This design was run with modified .lib files in place of the original ASAP7 PDK's. Gate delays, capacitances and power were changed (see the excerpt below), so these are not the results of the original ASAP7. The PDK's .lef, .gds and wire RC files are unchanged.

$ cat config.mk
export PLATFORM = asap7
export DESIGN_NAME = stream_mux
export DESIGN_NICKNAME = d
export VERILOG_FILES = /design/src/rtl/stream_mux.sv
export SDC_FILE = /design/constraint.sdc
export NUM_CORES = 1
export LEC_CHECK = 0
export CORE_MARGIN = 2
export CORE_UTILIZATION = 25
export CORNER = TC
export CTS_CLUSTER_DIAMETER = 30
export CTS_CLUSTER_SIZE = 8
export DETAILED_ROUTE_END_ITERATION = 8
export DONT_BUFFER_PORTS = 1
export GPL_ROUTABILITY_DRIVEN = 1
export SKIP_CTS_REPAIR_TIMING = 1
export SYNTH_ARGS = -nofsm -noshare
export SYNTH_HDL_FRONTEND = slang
export SYNTH_SLANG_ARGS = --single-unit
export TC_NLDM_LIB_FILES = /design/modified/asap7sc7p5t_AO_RVT_TT_nldm_211120.lib /design/modified/asap7sc7p5t_INVBUF_RVT_TT_nldm_220122.lib /design/modified/asap7sc7p5t_OA_RVT_TT_nldm_211120.lib /design/modified/asap7sc7p5t_SIMPLE_RVT_TT_nldm_211120.lib /design/modified/asap7sc7p5t_SEQ_RVT_TT_nldm_220123.lib
$ cat constraint.sdc
# times in ps, capacitances in fF
create_clock -name clk -period 603 [get_ports clk]
set_clock_uncertainty 10 [all_clocks]
set_input_delay 90.45 -clock clk [delete_from_list [all_inputs] [get_ports clk]]
set_output_delay 90.45 -clock clk [all_outputs]
set_load 0.5 [all_outputs]
$ cat src/rtl/stream_mux.sv
// stream_mux: NUM_CH-to-1 registered stream multiplexer with packet locking and a forced-select mode.
// Define STREAM_MUX_RR_EN for round-robin arbitration; when it is undefined, the lowest-index valid channel wins.
module stream_mux #(
    parameter int  DATA_WIDTH = 16,
    parameter int  NUM_CH     = 4,
    localparam int SEL_W      = $clog2(NUM_CH)
) (
    input  logic                         clk,
    input  logic                         rst_n,
    input  logic [NUM_CH*DATA_WIDTH-1:0] d,
    input  logic [NUM_CH-1:0]            d_valid,
    input  logic [NUM_CH-1:0]            d_last,
    output logic [NUM_CH-1:0]            d_ready,
    input  logic                         force_en,
    input  logic [SEL_W-1:0]             force_sel,
    output logic [DATA_WIDTH-1:0]        q,
    output logic                         q_valid,
    output logic                         q_last,
    output logic [SEL_W-1:0]             q_ch,
    input  logic                         q_ready
);
    typedef enum logic [0:0] {IDLE = 1'b0, LOCKED = 1'b1} state_t;

    localparam logic [SEL_W:0] NUM_CH_W = (SEL_W + 1)'(NUM_CH);

    state_t                  state_r, state_next_s;
    logic [SEL_W-1:0]        lock_ch_r, lock_ch_next_s;
    logic [SEL_W-1:0]        grant_s;
    logic                    grant_valid_s;
    logic                    load_en_s;
    logic                    xfer_s;
    logic [DATA_WIDTH-1:0]   d_sel_s;
    logic [NUM_CH-1:0]       d_ready_s;
    logic [DATA_WIDTH-1:0]   q_r;
    logic                    q_valid_r;
    logic                    q_last_r;
    logic [SEL_W-1:0]        q_ch_r;
`ifdef STREAM_MUX_RR_EN
    localparam logic [SEL_W-1:0] LAST_CH = SEL_W'(NUM_CH - 1);
    localparam logic [SEL_W-1:0] ONE_CH  = SEL_W'(1);
    logic [SEL_W-1:0]        ptr_r, ptr_next_s;
`endif

    assign load_en_s = !q_valid_r || q_ready;
    // grant_valid_s already implies the granted channel has a valid beat
    assign xfer_s    = load_en_s && grant_valid_s;

    // Arbitration: the locked channel, the forced channel, or a priority search from the pointer/channel 0
    always_comb begin
        logic [SEL_W-1:0] idx;
        grant_s       = '0;
        grant_valid_s = 1'b0;
        idx           = '0;
        if (state_r == LOCKED) begin
            grant_s       = lock_ch_r;
            grant_valid_s = d_valid[lock_ch_r];
        end else if (force_en) begin
            if ({1'b0, force_sel} < NUM_CH_W) begin
                grant_s       = force_sel;
                grant_valid_s = d_valid[force_sel];
            end else begin
                grant_s       = '0;
                grant_valid_s = 1'b0;
            end
        end else begin
            // Scan from the lowest priority down so the highest-priority valid channel is written last
            for (int k = NUM_CH - 1; k >= 0; k--) begin
`ifdef STREAM_MUX_RR_EN
                idx = SEL_W'((int'(ptr_r) + k) % NUM_CH);
`else
                idx = SEL_W'(k);
`endif
                if (d_valid[idx]) begin
                    grant_s       = idx;
                    grant_valid_s = 1'b1;
                end else begin
                    grant_s       = grant_s;
                    grant_valid_s = grant_valid_s;
                end
            end
        end
    end

    // Payload select for the granted channel and the one-hot ready
    always_comb begin
        d_sel_s   = '0;
        d_ready_s = '0;
        for (int k = 0; k < NUM_CH; k++) begin
            if (grant_s == SEL_W'(k)) begin
                d_sel_s = d[k*DATA_WIDTH +: DATA_WIDTH];
            end else begin
                d_sel_s = d_sel_s;
            end
        end
        if (xfer_s) begin
            d_ready_s[grant_s] = 1'b1;
        end else begin
            d_ready_s = '0;
        end
    end

    assign d_ready = d_ready_s;

    // Lock FSM next state: a non-last beat in IDLE locks onto its channel, a last beat unlocks
    always_comb begin
        state_next_s   = state_r;
        lock_ch_next_s = lock_ch_r;
        case (state_r)
            IDLE: begin
                if (xfer_s && !d_last[grant_s]) begin
                    state_next_s   = LOCKED;
                    lock_ch_next_s = grant_s;
                end else begin
                    state_next_s   = IDLE;
                    lock_ch_next_s = lock_ch_r;
                end
            end
            LOCKED: begin
                if (xfer_s && d_last[grant_s]) begin
                    state_next_s = IDLE;
                end else begin
                    state_next_s = LOCKED;
                end
            end
            default: begin
                state_next_s   = IDLE;
                lock_ch_next_s = '0;
            end
        endcase
    end

    // Lock FSM state register
    always_ff @(posedge clk or negedge rst_n) begin
        if (!rst_n) begin
            state_r   <= IDLE;
            lock_ch_r <= '0;
        end else begin
            state_r   <= state_next_s;
            lock_ch_r <= lock_ch_next_s;
        end
    end

`ifdef STREAM_MUX_RR_EN
    // Pointer moves just past every granted channel, wrapping at NUM_CH
    always_comb begin
        ptr_next_s = ptr_r;
        if (xfer_s) begin
            ptr_next_s = (grant_s == LAST_CH) ? '0 : grant_s + ONE_CH;
        end else begin
            ptr_next_s = ptr_r;
        end
    end

    // Round-robin pointer register
    always_ff @(posedge clk or negedge rst_n) begin
        if (!rst_n) begin
            ptr_r <= '0;
        end else begin
            ptr_r <= ptr_next_s;
        end
    end
`endif

    // Output pipeline register: load on transfer, drain when free, hold on back-pressure
    always_ff @(posedge clk or negedge rst_n) begin
        if (!rst_n) begin
            q_r       <= '0;
            q_valid_r <= 1'b0;
            q_last_r  <= 1'b0;
            q_ch_r    <= '0;
        end else if (xfer_s) begin
            q_r       <= d_sel_s;
            q_valid_r <= 1'b1;
            q_last_r  <= d_last[grant_s];
            q_ch_r    <= grant_s;
        end else if (load_en_s) begin
            q_valid_r <= 1'b0;
        end else begin
            q_valid_r <= q_valid_r;
        end
    end

    assign q       = q_r;
    assign q_valid = q_valid_r;
    assign q_last  = q_last_r;
    assign q_ch    = q_ch_r;

endmodule

$ cat asap7_excerpts/config.mk
# Excerpt of asap7/config.mk
# The design's config.mk overrides what is set with ?=.
export DONT_USE_CELLS          = *x1p*_ASAP7* *xp*_ASAP7*
export DONT_USE_CELLS          += SDF* ICG*
export IO_PLACER_H             ?= M4
export IO_PLACER_V             ?= M5
export MIN_ROUTING_LAYER       ?= M2
export MIN_CLK_ROUTING_LAYER   ?= M4
export MAX_ROUTING_LAYER       ?= M7
$ cat asap7_excerpts/tech.lef
# Excerpt of asap7/lef/asap7_tech_1x_201209.lef
LAYER M1
  TYPE ROUTING ;
  DIRECTION VERTICAL ;
  PITCH 0.036 ;
  WIDTH 0.018 ;
END M1
LAYER M2
  TYPE ROUTING ;
  DIRECTION HORIZONTAL ;
  WIDTH 0.018 ;
  PITCH 0.045 0.036 ;
END M2
LAYER M3
  TYPE ROUTING ;
  DIRECTION VERTICAL ;
  PITCH 0.036 ;
  WIDTH 0.018 ;
END M3
LAYER M4
  TYPE ROUTING ;
  DIRECTION HORIZONTAL ;
  PITCH 0.048 ;
  WIDTH 0.024 ;
END M4
LAYER M5
  TYPE ROUTING ;
  DIRECTION VERTICAL ;
  PITCH 0.048 ;
  WIDTH 0.024 ;
END M5
LAYER M6
  TYPE ROUTING ;
  DIRECTION HORIZONTAL ;
  PITCH 0.064 ;
  WIDTH 0.032 ;
END M6
LAYER M7
  TYPE ROUTING ;
  DIRECTION VERTICAL ;
  PITCH 0.064 ;
  WIDTH 0.032 ;
  TYPE ROUTING ;
  DIRECTION VERTICAL ;
END M7
# Excerpt of asap7/lef/asap7sc7p5t_28_R_1x_220121a.lef
SITE asap7sc7p5t
  CLASS CORE ;
  SIZE 0.054 BY 0.270 ;
END asap7sc7p5t
$ cat asap7_excerpts/setRC.tcl
# Excerpt of asap7/setRC.tcl
# kohm/um and fF/um, for estimates until the routed wires are extracted.
set_layer_rc -layer M2 -resistance 4.62311E-02 -capacitance 1.84542E-01
set_layer_rc -layer M3 -resistance 3.63251E-02 -capacitance 1.53955E-01
set_layer_rc -layer M4 -resistance 2.03083E-02 -capacitance 1.89434E-01
set_layer_rc -layer M5 -resistance 1.93005E-02 -capacitance 1.71593E-01
set_layer_rc -layer M6 -resistance 1.18619E-02 -capacitance 1.76146E-01
set_layer_rc -layer M7 -resistance 1.25311E-02 -capacitance 1.47030E-01
set_wire_rc -signal -resistance 3.23151E-02 -capacitance 1.73323E-01
set_wire_rc -clock -resistance 5.13971E-02 -capacitance 1.44549E-01
$ cat asap7_excerpts/modified/cells.lib
/* modified .lib (not the original values) */
/* Excerpt of the modified library that the flow read. Cells: for some kinds of gate, the type with
   the most instances after synthesis of run 1. It also covers part of the worst setup path after
   layout of run 1. Some of that path's arcs have their delay table, with only the index points near
   the path's slews and loads. The other tables are samples, cut to their first index points. Units
   and nominal conditions, the same in each file, are given once. Other cells, attributes and tables
   are omitted. */
/* /design/modified/asap7sc7p5t_AO_RVT_TT_nldm_211120.lib (modified) */
library (asap7sc7p5t_AO_RVT_TT_nldm_211120) {
  delay_model : table_lookup;
  capacitive_load_unit (1,ff);
  leakage_power_unit : "1pW";
  time_unit : "1ps";
  voltage_unit : "1V";
  nom_voltage : 0.7;
  lu_table_template (delay_template_7x7_x1) {
    variable_1 : input_net_transition;
    variable_2 : total_output_net_capacitance;
  }
  power_lut_template (power_template_7x7_x1) {
    variable_1 : input_transition_time;
    variable_2 : total_output_net_capacitance;
  }
  cell (AO21x1_ASAP7_75t_R) {
    area : 0.08748;
    leakage_power () {
      value : 87.3598;
    }
    pin (Y) {
      direction : output;
      function : "(A1 * A2) + (B)";
      max_capacitance : 46.08;
      timing () {
        related_pin : "A1";
        timing_sense : positive_unate;
        timing_type : combinational;
        cell_rise (delay_template_7x7_x1) {
          index_1 ("5, 10");
          index_2 ("0.72, 1.44");
          values ( \
            "12.9579, 15.5013", \
            "13.819, 16.361" \
          );
        }
      }
      internal_power () {
        related_pin : "B";
        when : "(!A1 * !A2)";
        rise_power (power_template_7x7_x1) {
          index_1 ("5, 10");
          index_2 ("0.72, 1.44");
          values ( \
            "0.0950077, 0.0988184", \
            "0.0910973, 0.0946928" \
          );
        }
      }
    }
    pin (A1) {
      direction : input;
      capacitance : 0.578266;
    }
    pin (A2) {
      direction : input;
      capacitance : 0.592821;
    }
    pin (B) {
      direction : input;
      capacitance : 0.593566;
    }
  }
}
/* /design/modified/asap7sc7p5t_INVBUF_RVT_TT_nldm_220122.lib (modified) */
library (asap7sc7p5t_INVBUF_RVT_TT_nldm_211120) {
  lu_table_template (delay_template_7x7_x1) {
    variable_1 : input_net_transition;
    variable_2 : total_output_net_capacitance;
  }
  cell (BUFx2_ASAP7_75t_R) {
    area : 0.0729;
    leakage_power () {
      value : 106.412;
    }
    pin (Y) {
      direction : output;
      function : "A";
      max_capacitance : 92.16;
    }
    pin (A) {
      direction : input;
      capacitance : 0.443452;
    }
  }
  cell (BUFx3_ASAP7_75t_R) {
    area : 0.08748;
    pin (Y) {
      direction : output;
      function : "A";
      max_capacitance : 92.16;
      timing () {
        related_pin : "A";
        timing_sense : positive_unate;
        timing_type : combinational;
        cell_fall (delay_template_7x7_x1) {
          index_1 ("10, 20, 40");
          index_2 ("23.04, 46.08");
          values ( \
            "37.1396, 58.4507", \
            "40.0875, 61.3762", \
            "45.6292, 66.8817" \
          );
        }
      }
    }
    pin (A) {
      direction : input;
      capacitance : 0.52256;
    }
  }
  cell (INVx1_ASAP7_75t_R) {
    area : 0.04374;
    leakage_power () {
      value : 39.3923;
    }
    pin (Y) {
      direction : output;
      function : "!A";
      max_capacitance : 46.08;
    }
    pin (A) {
      direction : input;
      capacitance : 0.768711;
    }
  }
  cell (INVx2_ASAP7_75t_R) {
    area : 0.05832;
    pin (Y) {
      direction : output;
      function : "!A";
      max_capacitance : 92.16;
      timing () {
        related_pin : "A";
        timing_sense : negative_unate;
        timing_type : combinational;
        cell_fall (delay_template_7x7_x1) {
          index_1 ("20, 40, 80");
          index_2 ("2.88, 5.76, 11.52");
          values ( \
            "9.9926, 13.9422, 21.1204", \
            "13.3015, 18.6583, 26.7676", \
            "17.6377, 25.1332, 36.0129" \
          );
        }
      }
    }
    pin (A) {
      direction : input;
      capacitance : 1.47908;
    }
  }
}
/* /design/modified/asap7sc7p5t_OA_RVT_TT_nldm_211120.lib (modified) */
library (asap7sc7p5t_OA_RVT_TT_nldm_211120) {
  lu_table_template (delay_template_7x7_x1) {
    variable_1 : input_net_transition;
    variable_2 : total_output_net_capacitance;
  }
  cell (OA211x2_ASAP7_75t_R) {
    area : 0.11664;
    leakage_power () {
      value : 98.2365;
    }
    pin (Y) {
      direction : output;
      function : "(A1 * B * C) + (A2 * B * C)";
      max_capacitance : 92.16;
      timing () {
        related_pin : "A1";
        timing_sense : positive_unate;
        timing_type : combinational;
        cell_rise (delay_template_7x7_x1) {
          index_1 ("5, 10, 20");
          index_2 ("1.44, 2.88");
          values ( \
            "16.1505, 18.7208", \
            "17.0155, 19.589", \
            "18.9156, 21.4798" \
          );
        }
      }
    }
    pin (A1) {
      direction : input;
      capacitance : 0.546663;
    }
    pin (A2) {
      direction : input;
      capacitance : 0.578937;
    }
    pin (B) {
      direction : input;
      capacitance : 0.441069;
    }
    pin (C) {
      direction : input;
      capacitance : 0.452988;
    }
  }
}
/* /design/modified/asap7sc7p5t_SIMPLE_RVT_TT_nldm_211120.lib (modified) */
library (asap7sc7p5t_SIMPLE_RVT_TT_nldm_211120) {
  lu_table_template (delay_template_7x7_x1) {
    variable_1 : input_net_transition;
    variable_2 : total_output_net_capacitance;
  }
  power_lut_template (power_template_7x7_x1) {
    variable_1 : input_transition_time;
    variable_2 : total_output_net_capacitance;
  }
  cell (AND3x1_ASAP7_75t_R) {
    area : 0.08748;
    leakage_power () {
      value : 65.494;
    }
    pin (Y) {
      direction : output;
      function : "(A * B * C)";
      max_capacitance : 46.08;
      timing () {
        related_pin : "A";
        timing_sense : positive_unate;
        timing_type : combinational;
        cell_rise (delay_template_7x7_x1) {
          index_1 ("5, 10, 20");
          index_2 ("0.72, 1.44, 2.88");
          values ( \
            "18.1797, 21.319, 26.688", \
            "19.2552, 22.4338, 27.7411", \
            "21.634, 24.7213, 30.0809" \
          );
        }
      }
      internal_power () {
        related_pin : "C";
        rise_power (power_template_7x7_x1) {
          index_1 ("5, 10, 20");
          index_2 ("0.72, 1.44");
          values ( \
            "0.0615359, 0.0642202", \
            "0.0595123, 0.0620736", \
            "0.0565291, 0.0588529" \
          );
        }
      }
    }
    pin (A) {
      direction : input;
      capacitance : 0.560267;
    }
    pin (B) {
      direction : input;
      capacitance : 0.525364;
    }
    pin (C) {
      direction : input;
      capacitance : 0.524675;
    }
  }
  cell (NAND2x1_ASAP7_75t_R) {
    area : 0.08748;
    leakage_power () {
      value : 101.271;
    }
    pin (Y) {
      direction : output;
      function : "(!A) + (!B)";
      max_capacitance : 46.08;
      timing () {
        related_pin : "A";
        timing_sense : negative_unate;
        timing_type : combinational;
        cell_rise (delay_template_7x7_x1) {
          index_1 ("40, 80, 160");
          index_2 ("11.52, 23.04, 46.08");
          values ( \
            "36.4631, 61.5697, 111.437", \
            "44.8948, 69.685, 119.459", \
            "60.9526, 86.4666, 136.143" \
          );
        }
      }
    }
    pin (A) {
      direction : input;
      capacitance : 0.871361;
    }
    pin (B) {
      direction : input;
      capacitance : 0.871491;
    }
  }
  cell (NOR2x1_ASAP7_75t_R) {
    area : 0.08748;
    leakage_power () {
      value : 41.852;
    }
    pin (Y) {
      direction : output;
      function : "(!A * !B)";
      max_capacitance : 46.08;
      timing () {
        related_pin : "A";
        timing_sense : negative_unate;
        timing_type : combinational;
        cell_rise (delay_template_7x7_x1) {
          index_1 ("5, 10, 20");
          index_2 ("0.72, 1.44, 2.88");
          values ( \
            "9.30614, 12.1194, 17.6615", \
            "10.8138, 13.6492, 19.2202", \
            "13.2076, 16.3627, 21.9635" \
          );
        }
      }
    }
    pin (A) {
      direction : input;
      capacitance : 0.991346;
    }
    pin (B) {
      direction : input;
      capacitance : 1.00701;
    }
  }
  cell (OR3x1_ASAP7_75t_R) {
    area : 0.08748;
    leakage_power () {
      value : 88.9079;
    }
    pin (Y) {
      direction : output;
      function : "(A) + (B) + (C)";
      max_capacitance : 46.08;
    }
    pin (A) {
      direction : input;
      capacitance : 0.751216;
    }
    pin (B) {
      direction : input;
      capacitance : 0.702389;
    }
    pin (C) {
      direction : input;
      capacitance : 0.702752;
    }
  }
  cell (OR5x1_ASAP7_75t_R) {
    area : 0.11664;
    pin (Y) {
      direction : output;
      function : "(A) + (B) + (C) + (D) + (E)";
      max_capacitance : 46.08;
      timing () {
        related_pin : "A";
        timing_sense : positive_unate;
        timing_type : combinational;
        cell_fall (delay_template_7x7_x1) {
          index_1 ("20, 40, 80");
          index_2 ("0.72, 1.44");
          values ( \
            "40.8562, 45.5357", \
            "46.4164, 50.9208", \
            "55.7, 60.4818" \
          );
        }
      }
    }
    pin (A) {
      direction : input;
      capacitance : 0.656159;
    }
    pin (B) {
      direction : input;
      capacitance : 0.596477;
    }
    pin (C) {
      direction : input;
      capacitance : 0.594368;
    }
    pin (D) {
      direction : input;
      capacitance : 0.595168;
    }
    pin (E) {
      direction : input;
      capacitance : 0.642549;
    }
  }
  cell (TIEHIx1_ASAP7_75t_R) {
    area : 0.04374;
    leakage_power () {
      value : 0.534868;
    }
    pin (H) {
      direction : output;
      function : "1";
    }
  }
}
/* /design/modified/asap7sc7p5t_SEQ_RVT_TT_nldm_220123.lib (modified) */
library (asap7sc7p5t_SEQ_RVT_TT_nldm_220123) {
  lu_table_template (delay_template_7x7) {
    variable_1 : input_net_transition;
    variable_2 : total_output_net_capacitance;
  }
  power_lut_template (passive_power_template_7x1) {
    variable_1 : input_transition_time;
  }
  cell (DFFASRHQNx1_ASAP7_75t_R) {
    area : 0.37908;
    leakage_power () {
      value : 152.934;
    }
    pin (QN) {
      direction : output;
      function : "IQN";
      max_capacitance : 46.08;
      timing () {
        related_pin : "CLK";
        timing_sense : non_unate;
        timing_type : rising_edge;
        cell_rise (delay_template_7x7) {
          index_1 ("20, 40");
          index_2 ("5.76, 11.52");
          values ( \
            "62.3058, 80.287", \
            "66.4336, 84.397" \
          );
        }
      }
    }
    pin (CLK) {
      direction : input;
      capacitance : 0.50456;
      internal_power () {
        when : "(!D * !RESETN * !SETN * !QN)";
        rise_power (passive_power_template_7x1) {
          index_1 ("5, 10");
          values ( \
            "0.162879, 0.161106" \
          );
        }
      }
    }
    pin (D) {
      direction : input;
      capacitance : 0.61223;
    }
    pin (RESETN) {
      direction : input;
      capacitance : 0.806371;
    }
    pin (SETN) {
      direction : input;
      capacitance : 1.1766;
    }
    ff (IQN,IQNN) {
      clear : "!SETN";
      clocked_on : "CLK";
      next_state : "!D";
      preset : "!RESETN";
    }
  }
}
Results with the modified .lib:
* Use of the excerpt's cells after synthesis of run 1
** Cells by type
- AO21x1 :: number 38, area of all instances 3.324 um^2
- AND3x1 :: number 37, area of all instances 3.237 um^2
- INVx1 :: number 32, area of all instances 1.400 um^2
- DFFASRHQNx1 :: number 23, area of all instances 8.719 um^2
- OA211x2 :: number 21, area of all instances 2.449 um^2
- BUFx2 :: number 19, area of all instances 1.385 um^2
- NOR2x1 :: number 7, area of all instances 0.612 um^2
- NAND2x1 :: number 6, area of all instances 0.525 um^2
- OR3x1 :: number 5, area of all instances 0.437 um^2
- BUFx3 :: number 4, area of all instances 0.350 um^2
- OR5x1 :: number 1, area of all instances 0.117 um^2
- INVx2 :: number 1, area of all instances 0.058 um^2
- TIEHIx1 :: number 1, area of all instances 0.044 um^2
- other types (13) :: number 37, area of all instances 4.957 um^2
- total :: number 232, area of all instances 27.615 um^2

* Cell delays on the worst setup path of the routed design of run 1
With extracted wires. A load is pins plus wire; the timer also models wire resistance, so a delay can differ from the table's value at that load.
** Start of the path
- Path type :: register to output
- Launch clock arrival :: 40.8 ps
** Arc by arc
- DFFASRHQNx1 :: arc CLK to QN, edges rise to rise, input wire delay 0.0 ps, input transition 33.6 ps, load 6.01 fF, arc delay 65.5 ps, arrival at the output 106.2 ps
- INVx2 :: arc A to Y, edges rise to fall, input wire delay 0.9 ps, input transition 49.7 ps, load 5.03 fF, arc delay 18.5 ps, arrival at the output 125.6 ps
- OR5x1 :: arc A to Y, edges fall to fall, input wire delay 0.3 ps, input transition 22.8 ps, load 0.56 fF, arc delay 40.6 ps, arrival at the output 166.5 ps
- BUFx3 :: arc A to Y, edges fall to fall, input wire delay 0.0 ps, input transition 15.0 ps, load 24.45 fF, arc delay 34.8 ps, arrival at the output 201.4 ps
- NAND2x1 :: arc A to Y, edges fall to rise, input wire delay 11.8 ps, input transition 66.3 ps, load 23.06 fF, arc delay 64.6 ps, arrival at the output 277.8 ps
- OR3x1 :: arc A to Y, edges rise to rise, input wire delay 5.6 ps, input transition 124.3 ps, load 0.87 fF, arc delay 31.5 ps, arrival at the output 315.0 ps
- INVx1 :: arc A to Y, edges rise to fall, input wire delay 0.0 ps, input transition 13.6 ps, load 1.00 fF, arc delay 7.4 ps, arrival at the output 322.4 ps
** At the end point
- Arrival time :: 322.6 ps
- Data required time :: 502.6 ps
- Setup slack :: 180.0 ps

Results with the modified .lib:
==> results.md, run 1 <==
* Final hold slack at 18.62 ps
* Placed insts at around 310
* Routed len/inst at around 2.8 um
* Area grow syn2layout at 6.756%
* DP Area at between 20 and 30 um2
* Setup crit start kind: flop
* Pre-antenna DRT Iters at 4
* Clk root buf: BUFx2
* Setup violators final at 0
* Post-DP HPWL at 722.5 um
* M3 global-route usage at 6.773%
* Number of remaining DRC errors at 0
* Cells on worst reg2reg path at 7
* Final Cycle Share at a little over two thirds
* Vias per inst at between 7 and 8
* Chip Height at between 10 and 15 um
* Capturing point of the worst reg2reg path: q_last$_DFFE_PN0P_
* Syn Std Cell Area at around 28 um2
* Power Total at between 0.0002 and 0.0003 W
* Share of layout cells above drive strength 1 at 15.61%
* Peak supply drop at about 2000 uV
* Critical path class: flop to output port
* Initial Util at 25.83%
* Clock buffer count from CTS at 3
* FF+latch count, synth at 23
* Via Count at approximately 2300
* PortBufs at 0
* Sequential area share after synthesis at approximately a third
* Vias in the first global route at 1965
* Row count at 38
* Core Region at 106.9 um2
* H-tree levels at 1
* Post-Syn Instances at ~230
* Finished layout cell area at 29.48 um2
* TNS Setup at 0 ps
* Crit. End Element: output port
* Syn. warnings at 1
* Max-cap violations at 0
* CTS max path bufs at 2
* Routing usage on M4 at roughly 3.7%
* ANT nets after route at 0
* Worst-Skew Late Latency at ~41 ps
* Worst R2R Setup Slack at around 250 ps
* M2 wire length at just under 300 um
* Worst path arrival time at 323 ps
* Initial DRC count at between 100 and 150
* CP required at 503 ps
* Crit path max fanout at 37
* First-pass GRT wire length at between 1000 and 1500 um
* # fillers at between 500 and 600
* Slew HR at 61.14%
* Largest net degree at the start of global routing at 38
* Power Dens Cells at 9837 mW/mm2
* Global route hottest layer: M2
* Clk sinks at 23
* Die area at roughly 210 um2
* Slew Limit Fails at 0
* Worst r2r src: state_r$_DFF_PN0_
* Layout Cells excl Fill at ~310
* Final hold viol count at 0
* Top-level I/O count at approximately 100
* GPL Wtd Cong at around 0.55
* Nets at 316
* Die Span X at roughly 15 um
* Synth cell types at 26
* Post-Route WL at roughly 870 um
* Reg clk slew, reported paths at between 30 and 40 ps
* M2 Use GR at under 10%
* Outcome: complete, no violations
* Unrepaired setup endpoints after global routing: no
* Fmax at about 2400 MHz
* Routed wl M3 at 299 um
* Syn avg cell area at around 0.12 um2
* Leak pwr at ~11 nW
* Worst hold path class: primary input to asynchronous set/reset pin
* Antenna diodes at 0
* Slew @ Worst Pin at 124.4 ps
* Gr usage total at under 10%
* TritonCTS clock tree: done
* Remaining global-route overflow at 0
* DR WL M4 at 139 um
* Minimum clock period at 423.0 ps
## cells by family (layout without fill, tap and decap cells)
kind of cell	after synthesis	count (layout)	share of synthesized area (%)
other	1	23	0.1584
buffers and inverters	57	40	12.09
and+or+nand+nor	64	64	20.86
DFF	23	23	31.57
AOI/OAI and AO/OA	87	87	35.32
## final cells by class
cell class                 instances  area, um2  area share (%)
multi-input combinational        151      15.51           52.62
sequential                        23      8.719           29.57
tap                               76      2.216           7.517
inverter                          33      1.458           4.946
tie                               23      1.006           3.412
clock buffer                       4     0.3062           1.039
timing repair buffer               3     0.2624          0.8902
## state kept, by name (all words and copies together), names as in the netlist
signal	cells
lock_ch_r	2
q	16
q_valid	1
state_r	1
q_ch	2
q_last	1
## power by group
| part | total, W | switching (W) | internal [W] |
|---|---|---|---|
| registers | 0.0000612 | 0.0000123 | 0.0000489 |
| logic | 0.000211 | 0.000120 | 0.0000908 |
| clock network | 0.0000181 | 0.0000135 | 0.00000453 |
| total | 0.000290 | 0.000146 | 0.000144 |
## cells in the mapped netlist, drive strengths merged
library cell,n,share of area [%]
AO21,39,12
AND3,38,12
INV,33,5.3
BUF,24,6.8
DFFASRHQN,23,32
OA211,21,8.9
AO221,19,10
NOR2,7,2.2
NAND2,6,1.9
OR3,5,1.6
AND2,3,0.95
AOI21,3,1.3
OA21,2,0.74
OR4,2,0.74
AND4,1,0.37
AO211,1,0.84
AOI221,1,0.74
NOR3,1,0.58
OAI21,1,0.42
OR5,1,0.42
TIEHI,1,0.16
## stage by stage
stage / utilization (%) / setup slack (ps)
6_report: 27.57 / 180.0
5_1_grt: 27.57 / 167.2
4_1_cts: 27.57 / 186.3
3_5_place_dp: 27.28 / 205.2
3_3_place_gp: 27.28 / 206.0
2_1_floorplan: - / 247.7
## layout by cell type (no fill, tap or decap), types with 2 or more instances in the layout
| master | synthesis | routed |
|---|---|---|
| AND2x2 | 3 | 3 |
| AND3x1 | 37 | 37 |
| AO21x1 | 38 | 38 |
| AO221x1 | 19 | 19 |
| AOI21x1 | 3 | 3 |
| BUFx2 | 19 | 3 |
| BUFx3 | 4 | 4 |
| DFFASRHQNx1 | 23 | 23 |
| INVx1 | 32 | 32 |
| NAND2x1 | 6 | 6 |
| NOR2x1 | 7 | 7 |
| OA211x2 | 21 | 21 |
| OA21x2 | 2 | 2 |
| OR3x1 | 5 | 5 |
| OR4x1 | 2 | 2 |
| TIEHIx1 | 1 | 23 |
## worst max-delay path, cell delays in order (launching register included)
cell and delay [ps]:
DFFASRHQNx1 65, INVx2 19, OR5x1 41, BUFx3 35
NAND2x1 65, OR3x1 32, INVx1 7
## routing by layer
metal	up-vias	share of wire, %
M5	0	16
M3	181	34
M2	1179	34
M1	826	-
M6	0	0
M4	73	16
M7	-	0
## worst max-delay path by stage
stage                      startpoint          to  slack (ps)  depth (start not counted)
CTS                 state_r$_DFF_PN0_  d_ready[1]         186                          6
finish              state_r$_DFF_PN0_  d_ready[1]         180                          6
detailed placement         d_valid[3]  d_ready[1]         205                          6
global route        state_r$_DFF_PN0_  d_ready[1]         167                          6
global placement           d_valid[3]  d_ready[1]         206                          6
floorplan                    force_en  d_ready[3]         248                          7
Power figures use the tool's default switching activity.
==> run 2: changes to the inputs <==
clock period = 350 ps   (was 603 ps; I/O delays follow)
Results with the modified .lib:
==> results.md, run 2 (synthesis gave the netlist of run 1 again) <==
* H-tree levels at 1 (unchanged)
* Crit-path cells: NOR2x1 > OA211x2 > AO221x1 > OR3x1 > OR3x1 > INVx1
* Clock buffer count from CTS at 3 (unchanged)
* Minimum clock period at roughly 340 ps
* Worst hold endpoint: q_valid$_DFFE_PN0P_
* Worst r2r src: state_r$_DFF_PN0_
* Clk sinks at 23 (unchanged)
* Share of layout cells above drive strength 1 at 18.03% (+2.4 points)
* CP max-delay cell: DFFASRHQNx1
* Finished layout cell area at 30.06 um2 (+2.0%)
* Worst hold stages at 2
* Clk root buf: BUFx2
* Final hold viol count at 0 (unchanged)
* Initial DRC count at 102 (-21%)
* CP top delay family: simple AND/OR/NAND/NOR gates
* Vias in the first global route at 2108 (+7.3%)
* HP Start: q_ready
* CTS max path bufs at 2 (unchanged)
* Slew @ Worst Pin at 94.21 ps (-30.15 ps)
* Worst path arrival time at 274 ps (-49 ps)
* Area grow syn2layout at 8.868%
* Outcome: complete, no violations
* Max-cap violations at 0 (unchanged)
* Via Count at 2350 (+4.0%)
* Chip Height at 14.51 um (unchanged)
* Gr usage total at 4.811% (+0.12 points)
* Pre-antenna DRT Iters at 4 (unchanged)
* Setup crit start kind: flop
* Top-level I/O count at 102 (unchanged)
* Power Total at 0.0005149 W (+78%)
* Most frequent cells in the layout: 38 x AO21x1, 37 x AND3x1, 32 x INVx1
* Leak pwr at 12.04 nW (+5.4%)
* Routed len/inst at 2.788 um (about the same)
* GPL Wtd Cong at 0.5544 (+1.1%)
* Cells on worst reg2reg path at 7 (unchanged)
* Largest net degree at the start of global routing at 30 (-21%)
* Initial Util at 25.83% (unchanged)
* Die Span X at 14.51 um (unchanged)
* Nets at 323 (+2.2%)
* First-pass GRT wire length at 1244 um (+2.1%)
* Crit path max fanout at 6 (-84%)
* Worst-Skew Late Latency at 42 ps (about the same)
* Worst hold path class: primary input to flop
* TNS Setup at 0 ps (unchanged)
* Post-DP HPWL at 746 um (+3.3%)
* Most common cell type on the critical path: OR3x1
* Remaining global-route overflow at 0 (unchanged)
* Critical path class: flop to output port
* Core Region at 106.9 um2 (unchanged)
* CP required at 288 ps (-215 ps)
* Antenna diodes at 0 (unchanged)
* Max FFs per register at 16 (unchanged)
* Worst R2R Setup Slack at 58 ps (-195 ps)
* Setup violators final at 0 (unchanged)
* Peak supply drop at 3502 uV (+73%)
* ANT nets after route at 0 (unchanged)
* Most common cell after layout, fill and taps aside: AO21x1
* Fmax at a little under 3000 MHz
* Row count at 38 (unchanged)
* DP Area at 29.61 um2 (+1.5%)
* Power Dens Cells at 17130 mW/mm2 (+74%)
* Die area at 210.5 um2 (unchanged)
* Slew Limit Fails at 0 (unchanged)
* Buf+Inv Stages, Crit Path at 1 (-2)
* Vias per inst at 7.344 (+1.8%)
* TritonCTS clock tree: done
* Unrepaired setup endpoints after global routing: no
* Slew HR at 70.56% (+9.4 points)
* Reg clk slew, reported paths at 36 ps (+2 ps)
* Final Cycle Share at 96.14%
* Number of remaining DRC errors at 0 (unchanged)
* CP peak stage delay at 66 ps (about the same)
* Crit. End Element: output port
* Capturing point of the worst reg2reg path: q[7]$_DFFE_PN0P_
* Post-Route WL at 892 um (+2.2%)
* PortBufs at 0 (unchanged)
[run 2: worst max-delay path by stage]
| stage | startpoint | endpoint | slack [ps] | cells past startpoint |
|---|---|---|---|---|
| floorplan | force_en | d_ready[3] | 71 | 7 |
| global placement | state_r$_DFF_PN0_ | d_ready[1] | 69 | 6 |
| detailed placement | state_r$_DFF_PN0_ | d_ready[3] | 65 | 6 |
| CTS | state_r$_DFF_PN0_ | d_ready[3] | 13 | 6 |
| global route | state_r$_DFF_PN0_ | d_ready[3] | 5 | 6 |
| finish | state_r$_DFF_PN0_ | d_ready[3] | 13 | 6 |
[run 2: cell type report]
type / count / area (um2)
fillers: 531 / 76.87
multi-input cells: 151 / 15.51
flip-flops and latches: 23 / 8.719
well taps: 76 / 2.216
inverters: 33 / 1.458
tie cells: 23 / 1.006
repair buffers: 10 / 0.8456
clock buffers: 4 / 0.3062
[run 2: per-layer routing]
layer | global-route usage (%) | wire (um) | vias up
M1 | - | - | 840
M2 | 9.543 | 287 | 1218
M3 | 7.340 | 317 | 222
M4 | 2.932 | 142 | 70
M5 | 4.453 | 144 | 0
M6 | 0 | 0 | 0
M7 | 0 | 0 | -
[run 2: per-stage QoR]
stage          hold slack, ps  worst slack [ps]  instances  util (%)
3_5_place_dp            27.56             64.70        314     27.69
4_1_cts                -21.70             13.38        318     27.98
6_report                2.939             13.50        320     28.12
2_1_floorplan           26.84             70.60        254         -
5_1_grt                 1.160             4.968        320     28.12
3_3_place_gp            27.66             68.72        314     27.69
[run 2: power by group]
part	leakage, nW	internal (W)	switching (W)
Clock	0.239	0.00000782	0.0000243
Combinational	9.66	0.000161	0.000216
Sequential	2.14	0.0000842	0.0000210
==> run 3: changes to the inputs <==
clock period = 390 ps   (was 350 ps; I/O delays follow)
Results with the modified .lib:
==> results.md, run 3 (synthesis gave the netlist of run 1 again) <==
* Setup WS post-layout at 45.45 ps (+31.96 ps)
* Slew @ Worst Pin at 99.08 ps (+4.866 ps)
* Clock buffer count from CTS at 3 (unchanged)
* Die Span X at 14.51 um (unchanged)
* PortBufs at 0 (unchanged)
* Die area at 210.5 um2 (unchanged)
* Remaining global-route overflow at 0 (unchanged)
* Worst R2R Setup Slack at 81 ps (+23 ps)
* H-tree levels at 1 (unchanged)
* Leak pwr at 11.80 nW (-2.0%)
* Reg clk slew, reported paths at 35 ps (about the same)
* Gr usage total at 4.831% (+0.020 points)
* Most common cell after layout, fill and taps aside: AO21x1
* Clk sinks at 23 (unchanged)
* Setup WS pre-CTS at 78.07 ps (+13.37 ps)
* Core Region at 106.9 um2 (unchanged)
* Peak supply drop at 3280 uV (-6.3%)
* First-pass GRT wire length at 1244 um (unchanged)
* Power Dens Cells at 15370 mW/mm2 (-10%)
* Clk root buf: BUFx2
* Worst hold path class: primary input to flop
* Number of remaining DRC errors at 0 (unchanged)
* Antenna diodes at 0 (unchanged)
* Final Cycle Share at 88.35%
* Slew HR at 69.04% (-1.5 points)
* Post-DP HPWL at 746.6 um (about the same)
* Worst hold endpoint: q_valid$_DFFE_PN0P_
* HP Start: q_ready
* Footprint of the multi-input gates at 15.51 um2 (unchanged)
* Row count at 38 (unchanged)
* Buf+Inv Stages, Crit Path at 1 (unchanged)
* CP top delay family: simple AND/OR/NAND/NOR gates
* Area grow syn2layout at 8.235%
* Top Metal Used: M5
* Pre-antenna DRT Iters at 4 (unchanged)
* Nets at 321 (-0.62%)
* Initial Util at 25.83% (unchanged)
* CP max-delay cell: DFFASRHQNx1
* Crit-path cells: NOR2x1 > OA211x2 > AO221x1 > OR3x1 > OR3x1 > INVx1
* Chip Height at 14.51 um (unchanged)
* Post-Route Utilization at 27.95% (-0.16 points)
* Worst-Skew Late Latency at 42 ps (about the same)
* Minimum clock period at 344.5 ps
* Routed len/inst at 2.827 um (+1.4%)
* DR WL M4 at 141 um (-0.70%)
* Setup violators final at 0 (unchanged)
* Capturing point of the worst reg2reg path: state_r$_DFF_PN0_
* Routed wl M3 at 335 um (+5.7%)
* Largest net degree at the start of global routing at 37 (+23%)
* Worst r2r src: state_r$_DFF_PN0_
* CP required at 322 ps (+34 ps)
* Outcome: complete, no violations
* ANT nets after route at 0 (unchanged)
* Unrepaired setup endpoints after global routing: no
* Vias per inst at 7.349 (about the same)
* # fillers at 548 (+3.2%)
* Slew Limit Fails at 0 (unchanged)
* CTS max path bufs at 2 (unchanged)
* Worst path arrival time at 276 ps (+2 ps)
* TritonCTS clock tree: done
* Most frequent cells in the layout: 38 x AO21x1, 37 x AND3x1, 32 x INVx1
* Share of layout cells above drive strength 1 at 17.36% (-0.68 points)
* Top-level I/O count at 102 (unchanged)
* Final hold viol count at 0 (unchanged)
* M2 wire length at 295 um (+2.8%)
* First element of the critical path: state_r$_DFF_PN0_
* Max-cap violations at 0 (unchanged)
* TNS Setup at 0 ps (unchanged)
* Max FFs per register at 16 (unchanged)
* Most common cell type on the critical path: OR3x1
* Cells on worst reg2reg path at 7 (unchanged)
* Crit. End Element: output port
* CP peak stage delay at 65 ps (about the same)
* Critical path class: flop to output port
* Via Count at 2337 (-0.55%)
* Setup crit start kind: flop
* Worst hold stages at 2 (unchanged)
* Reg area at 8.719 um2 (unchanged)
* Post-Route WL at 899 um (+0.78%)
* Initial DRC count at 75 (-26%)
* Vias in the first global route at 2057 (-2.4%)
* GPL Wtd Cong at 0.5545 (about the same)
* Fmax at between 2000 and 3000 MHz
* Crit path max fanout at 6 (unchanged)
-- run 3: cell count changes in the layout (fill, tap and decap cells not counted) --
cell,before,now
BUFx3,9,7
-- run 3: final cells by class --
class | instances | area share [%]
Tie cell | 23 | 3.366
Multi-Input combinational cell | 151 | 51.90
Inverter | 33 | 4.878
Clock buffer | 4 | 1.024
Tap cell | 76 | 7.415
Timing Repair Buffer | 8 | 2.244
Sequential cell | 23 | 29.17
-- run 3: worst reg2reg max path, stage delays in order (launching register included) --
cell,delay (ps)
DFFASRHQNx1,65
INVx2,18
OR5x1,61
BUFx3,39
AND3x1,26
OR4x1,49
AND3x2,22
AOI21x1,9
-- run 3: how the worst max path moves through the flow --
stage	slack (ps)	end	depth (start not counted)
after floorplan	99	d_ready[3]	7
after detailed placement	78	state_r$_DFF_PN0_	7
after global routing	35	d_ready[1]	6
after CTS	45	d_ready[1]	6
after global placement	81	state_r$_DFF_PN0_	7
final	45	d_ready[1]	6
-- run 3: stage by stage --
step	area, um2	hold slack (ps)	power (W)	instances
final	29.89	8.841	0.0004595	318
after global routing	29.89	7.345	0.0004871	318
after CTS	29.74	-14.69	0.0004629	316
after detailed placement	29.44	31.58	0.0004350	312
after global placement	29.44	31.30	0.0004321	312
after floorplan	28.58	29.83	0.0003969	254
-- run 3: where the power goes --
group | internal [W] | leakage [nW] | switching (W)
Clock | 0.00000701 | 0.239 | 0.0000219
Sequential | 0.0000756 | 2.14 | 0.0000185
Combinational | 0.000143 | 9.42 | 0.000193
Total | 0.000226 | 11.8 | 0.000233
-- run 3: metal layers --
layer,track usage [%],vias to the layer above
M1,-,836
M2,9.413,1222
M3,7.553,207
M4,3.567,72
M5,3.784,0
M6,0,0
M7,0,-
